### src/rtl/ual_arbiter.sv
// ual_arbiter: two-port round-robin arbiter in front of a shared combinational
// ALU (ual), with a single-entry registered response buffer tagged by requester.
// Optional build macro: UAL_ARB_ILLEGAL_CHECK_EN -- when defined, a non-one-hot
// sel is still accepted and counted, but answers with rsp_err=1, rsp_out=0 and
// rsp_flags=0. When undefined, rsp_err is tied low and the sel goes to ual as is.
// Flag bit positions: flags[0] = ZF (result zero), flags[1] = OF (signed overflow).

// ual: combinational NAND/XOR/ADD/SUB/MUL on 4-bit operands, 8-bit result.
module ual (
  input  logic [3:0] in0,
  input  logic [3:0] in1,
  input  logic [4:0] sel,
  output logic [7:0] out,
  output logic [1:0] flags
);
  localparam int unsigned ZF = 0;
  localparam int unsigned OF = 1;

  logic [4:0] sum;
  logic [3:0] diff;
  logic       ovf;

  // Operation decode, result and flag generation
  always_comb begin
    out  = '0;
    ovf  = 1'b0;
    sum  = {1'b0, in0} + {1'b0, in1};
    diff = in0 - in1;
    unique case (sel)
      5'd1:  out = {4'b0, ~(in0 & in1)};
      5'd2:  out = {4'b0, in0 ^ in1};
      5'd4: begin
        out = {3'b0, sum};
        ovf = (in0[3] == in1[3]) && (sum[3] != in0[3]);
      end
      5'd8: begin
        out = {4'b0, diff};
        ovf = (in0[3] != in1[3]) && (diff[3] != in0[3]);
      end
      5'd16: out = {4'b0, in0} * {4'b0, in1};
      default: out = '0;
    endcase
    flags     = '0;
    flags[ZF] = (out == 8'd0);
    flags[OF] = ovf;
  end
endmodule

module ual_arbiter #(
  parameter int unsigned CNT_W = 16
) (
  input  logic             clk,
  input  logic             rst,
  input  logic             req0_valid,
  output logic             req0_ready,
  input  logic [3:0]       req0_in0,
  input  logic [3:0]       req0_in1,
  input  logic [4:0]       req0_sel,
  input  logic             req1_valid,
  output logic             req1_ready,
  input  logic [3:0]       req1_in0,
  input  logic [3:0]       req1_in1,
  input  logic [4:0]       req1_sel,
  output logic             rsp_valid,
  input  logic             rsp_ready,
  output logic             rsp_id,
  output logic [7:0]       rsp_out,
  output logic [1:0]       rsp_flags,
  output logic             rsp_err,
  output logic [CNT_W-1:0] cnt0,
  output logic [CNT_W-1:0] cnt1
);
  logic       last_grant;
  logic       free;
  logic       grant0, grant1;
  logic       acc0, acc1, accept;
  logic [3:0] op_in0, op_in1;
  logic [4:0] op_sel;
  logic [7:0] alu_out;
  logic [1:0] alu_flags;
  logic [7:0] cap_out;
  logic [1:0] cap_flags;
  logic       cap_err;

  // Grant selection and handshake; the loser of a contention wins next time
  always_comb begin
    free       = ~rsp_valid | rsp_ready;
    grant0     = req0_valid & (~req1_valid | last_grant);
    grant1     = req1_valid & (~req0_valid | ~last_grant);
    req0_ready = grant0 & free & ~rst;
    req1_ready = grant1 & free & ~rst;
    acc0       = req0_valid & req0_ready;
    acc1       = req1_valid & req1_ready;
    accept     = acc0 | acc1;
    op_in0     = grant1 ? req1_in0 : req0_in0;
    op_in1     = grant1 ? req1_in1 : req0_in1;
    op_sel     = grant1 ? req1_sel : req0_sel;
  end

  ual u_ual (
    .in0   (op_in0),
    .in1   (op_in1),
    .sel   (op_sel),
    .out   (alu_out),
    .flags (alu_flags)
  );

  // Response payload, optionally overridden for illegal selects
  always_comb begin
    cap_out   = alu_out;
    cap_flags = alu_flags;
    cap_err   = 1'b0;
`ifdef UAL_ARB_ILLEGAL_CHECK_EN
    if (!(op_sel inside {5'd1, 5'd2, 5'd4, 5'd8, 5'd16})) begin
      cap_out   = '0;
      cap_flags = '0;
      cap_err   = 1'b1;
    end
`endif
  end

  // Single-entry response buffer and round-robin pointer
  always_ff @(posedge clk or posedge rst) begin
    if (rst) begin
      rsp_valid  <= 1'b0;
      rsp_id     <= 1'b0;
      rsp_out    <= '0;
      rsp_flags  <= '0;
      last_grant <= 1'b1;
    end else if (accept) begin
      rsp_valid  <= 1'b1;
      rsp_id     <= acc1;
      rsp_out    <= cap_out;
      rsp_flags  <= cap_flags;
      last_grant <= acc1;
    end else if (rsp_ready) begin
      rsp_valid  <= 1'b0;
    end
  end

`ifdef UAL_ARB_ILLEGAL_CHECK_EN
  logic err_q;

  // Error tag travels with the buffered response
  always_ff @(posedge clk or posedge rst) begin
    if (rst)         err_q <= 1'b0;
    else if (accept) err_q <= cap_err;
  end
  assign rsp_err = err_q;
`else
  assign rsp_err = 1'b0;
`endif

  // Saturating per-port accept counters
  always_ff @(posedge clk or posedge rst) begin
    if (rst) begin
      cnt0 <= '0;
      cnt1 <= '0;
    end else begin
      if (acc0 && cnt0 != '1) cnt0 <= cnt0 + 1'b1;
      if (acc1 && cnt1 != '1) cnt1 <= cnt1 + 1'b1;
    end
  end
endmodule

### config.mk
export PLATFORM = ihp-sg13g2
export DESIGN_NAME = ual_arbiter
export DESIGN_NICKNAME = d
export VERILOG_FILES = /design/src/rtl/ual_arbiter.sv
export SDC_FILE = /design/constraint.sdc
export NUM_CORES = 1
export LEC_CHECK = 0
export BUFFER_PORTS_ARGS = -buffer_cell sg13g2_buf_4
export CAP_MARGIN = 20
export CORE_MARGIN = 20
export CORE_UTILIZATION = 35
export CTS_CLUSTER_DIAMETER = 80
export DETAILED_ROUTE_END_ITERATION = 10
export GPL_TIMING_DRIVEN = 0
export PLACE_DENSITY = 0.53
export SETUP_SLACK_MARGIN = 0.05
export SLEW_MARGIN = 25
export SYNTH_ARGS = -nofsm -noshare
export SYNTH_HDL_FRONTEND = slang
export SYNTH_SLANG_ARGS = --single-unit
### constraint.sdc
create_clock -name clk -period 3 [get_ports clk]
set_input_delay 0.15 -clock clk [delete_from_list [all_inputs] [get_ports clk]]
set_output_delay 0.15 -clock clk [all_outputs]
set_load 0.02 [all_outputs]
==> impl_summary.md <==
Timing
The number of hold-slack violations in the final timing report came to 0. The max-fanout violation count is 0. Of the available clock period, the critical path in the final layout requires 82.5%.

Measured against its own limit, the worst slew margin works out to 87.2%. The transition time of the tightest slew-check pin is 0.321 ns. The smallest hold slack is 0.211 ns.

The time the final worst path needs with I/O delays and setup is 2.47 ns. Setup violations remaining at the end of the flow were counted as 0. The max-slew violation count was 0. The highest clock rate is 0.404 GHz. After routing, the total negative slack on setup checks comes to 0 ns.

The clock skew after layout is 0.00427 ns. Setup repair after global routing left no endpoint under its margin.

CTS
Post-CTS timing repair inserted 0 buffers for setup. The cell chosen for the clock root is buf_8. After clock tree synthesis, the repair step resized 0 gates. The post-cts hold buffer count is 0. Counting the buffers created by CTS gives 9. The clock insertion delay at the later pin of the skew report is 0.17 ns. The CTS tree is done. The clock passes through at most 2 buffers. Counting every sink on the clock net gives 45.

Clock-pin slew was measured on the worst setup and hold paths at 0.03 ns. The number of levels the H-tree was split into is 3.

Routing
For this run, design rule violations remaining after detail routing come to 0. In this run the remaining antenna-violating nets after routing total 0. After detailed routing, the average wire length per cell comes to 28.5 um.

The detailed router put a total of 8.53 mm of wire on Metal2. The detail-routed via count per cell is roughly 6.3. The detailed router used layers up to and including Metal5. The sum of routed wire length over all layers is about 17 mm. The routed length on Metal3 is 7.90 mm. The first routing iteration left 192 violations. Wire segments on Metal4 add up to 428 um in the final route. The pre-antenna-repair detailed-routing pass consisted of 4 iterations. The routed layout has 3755 vias.

Power
The maximum ir drop on the vdd rail is about 2.9 mV. The net switching power figure is around 530 uW. The combinational group share of total power is slightly below 30%. Cell internal power was estimated by the tool at 1.46 mW. In this run the static leakage power is 723 nW. Net switching is 26.8% of the power. Sequential cells account for between 50% and 60% of the total power. The power per cell area is 242 mW/mm2.

The share of total power dissipated in the clock network is between 10% and 20%.

Global routing
The via count of the first global-routing pass is 3924. The number of antenna violations at the first check in global routing is 0. Entering global routing, the biggest net connects 9 pins. The total routing usage reported by global routing is under 10%. The total overflow left after global routing is 0. The first-pass GRT wire length is approximately 26 mm.

Worst setup path
At the worst endpoint, the arrival time is ~2.5 ns. Among all stages on the critical path, the largest delay is contributed by dfrbpq_1. The path type of the worst setup path is flop to flop. The type of element capturing the critical path is a flop. The cell with the most instances on the worst path is o21ai_1.

In this design, the stage delay of the slowest critical-path cell is around 0.2 ns. Data on the critical path is required at its endpoint by ~3.0 ns. The worst setup path is launched from a flop. The critical-path maximum fanout is 8. The signal on the critical path passes through nor2b_1, buf_4, nor2_2, buf_8, buf_1, buf_4, buf_1, buf_4, buf_1, o21ai_1, o21ai_1, a21oi_1, o21ai_1, nand3_1, nor3_1, nand4_1, o21ai_1.

Final layout
After filler insertion, the fill cell instance count of the layout stands at between 1000 and 1500. From synthesis to final layout, the design area changed by 19.2%. The final core utilization is a little over two fifths.

The number of antenna diodes in the final layout is 0. Cells with a size suffix above 1 make up 18.9% of the layout. The final non-filler cell area is 0.00823 mm2.

The library cell used most frequently in the layout, excluding fill and tap cells, is buf_4. The top cell types in the final layout, fill and taps aside, are 70 x buf_4, 59 x nand2_1, 45 x dfrbpq_1. The net count of the finished layout is 622. The number of non-filler instances in the completed layout is just under 600.

Flow run
The tool flagged a number of max-cap violations equal to 0.

Floorplan
For this configuration, the core starts out at a cell density of a little over a third. In this run the vertical extent of the chip is 180 um. The number of well taps is 0. From left edge to right edge, the die measures 180 um. The die area is 0.0326 mm2. 78 I/O pins were placed.

The core area is ~0.019 mm2. The number of placement rows is 36.

Synthesis
In this run, synthesis produced a sequential element count of 45. The share of the synthesized area in compound gates (AO/OA/AOI/OAI) is between 10% and 20%. The total standard cell area after synthesis is 0.00690 mm2. Sequential elements use 31.9% of the synthesized area.

Measured against the total synthesized area, the mux share comes to between 5 and 6%. The simple-gate share of the synthesized area is between 20 and 30%. Synthesis instantiated 37 different standard cells from the library. The share of synthesized area in the top cell type comes to a little under a third.

The xor and xnor area share after synthesis is about a tenth. The post-synthesis instance total is 492. The mean area per synthesized cell is 14.0 um2. The dominant combinational cell family by area after synthesis is simple AND/OR/NAND/NOR gates. Sorting the synthesized cells by area gives the leading types as dfrbpq_1 32%, xnor2_1 7.8%, nand2_1 6.2%, mux2_1 5.3%, o21ai_1 4.5%. For this run, the number of Yosys warnings is 1. Of all cell types, the one taking the most synthesized area is dfrbpq_1. The total nets after synthesis is 523.

Placed design
The final estimated routing congestion in global placement is 0.526. The placed instances occupy a cell area of about 0.008 mm2. Once detailed placement completed, the half-perimeter wirelength came to 14.0 mm. In this run, placement finished with an instance count of 580. The count of port buffers added during placement is 63.

Min path
The kind of path behind the tightest hold check is input port to flop.

Status
The run finished with clean final reports.
-- worst paths after layout --
| check | depth (start not counted) | startpoint | slack [ns] | end |
|---|---|---|---|---|
| max | 17 | last_grant$_DFFE_PP1P_ | 0.53 | rsp_flags[0]$_DFFE_PP0P_ |
| min | 3 | rsp_ready | 0.21 | rsp_valid$_DFFE_PP0P_ |
| max reg2reg | 17 | last_grant$_DFFE_PP1P_ | 0.53 | rsp_flags[0]$_DFFE_PP0P_ |
| min reg2reg | 2 | rsp_out[5]$_DFFE_PP0P_ | 0.29 | rsp_out[5]$_DFFE_PP0P_ |
| max in group asynchronous | 5 | rst | 2.06 | cnt1[3]$_DFFE_PP0P_ |
| min in group asynchronous | 3 | rst | 0.39 | cnt1[9]$_DFFE_PP0P_ |
-- metal layers --
layer,global-route usage (%),up-vias
Metal1,-,1940
Metal2,16.7,1738
Metal3,11.9,75
Metal4,0,2
Metal5,0,-
-- power groups by stage --
stage                     Sequential (mW)  Combinational [mW]  Clock [mW]
after global placement               1.02               0.574           0
final                                1.02               0.588       0.385
after CTS                            1.02               0.591       0.399
after global routing                 1.03               0.634       0.421
after detailed placement             1.03               0.589           0
after floorplan                      1.06               0.309           0
-- per-stage QoR --
stage | power, mW | worst slack, ns
finish | 1.99 | 0.526
global route | 2.08 | 0.267
CTS | 2.01 | 0.517
detailed placement | 1.62 | 0.481
global placement | 1.60 | 1.09
floorplan | 1.37 | 1.45
-- cell usage after synthesis --
cell type	number
a21o_1	13
a21oi_1	26
a21oi_2	1
a221oi_1	10
a22oi_1	16
and2_1	18
and3_1	3
and4_1	4
buf_1	8
buf_2	13
buf_4	7
buf_8	7
dfrbpq_1	45
inv_1	13
inv_2	2
mux2_1	20
nand2_1	59
nand2_2	5
nand2b_1	13
nand2b_2	1
nand3_1	27
nand3b_1	5
nand4_1	12
nor2_1	28
nor2_2	1
nor2b_1	21
nor3_1	13
nor3_2	1
nor4_1	6
nor4_2	2
o21ai_1	34
or2_1	5
or3_1	2
or4_1	1
tielo	1
xnor2_1	37
xor2_1	12
-- area by class of cell --
type                            instances  area, um2  area share [%]
Inverter                               15       85.3            1.04
Timing Repair Buffer                   88       1100            13.3
Tie cell                                1       7.26          0.0882
Clock buffer                            9        212            2.58
Buffer                                 35        443            5.38
Multi-Input combinational cell        396       4160            50.6
Sequential cell                        45       2200            26.8
Clock inverter                          3       16.3           0.198
-- state kept, by name (all words and copies together), names as in the netlist --
register / count
cnt0: 16
cnt1: 16
rsp_out: 8
rsp_flags: 2
last_grant: 1
rsp_id: 1
rsp_valid: 1
-- critical path: cells and delay by family (launching register included) --
family | cells | cell delay [ns]
simple gates | 5 | 0.60
flops | 1 | 0.20
buf+inv | 7 | 1.06
compound gates | 5 | 0.47
-- cell families after synthesis --
family                    count (synthesis)
and+or+nand+nor                         227
AOI/OAI and AO/OA                       100
buffers and inverters                    50
xor gates and xnor gates                 49
DFF                                      45
muxes                                    20
other                                     1
Note: power is estimated with default switching activity, not from simulation.
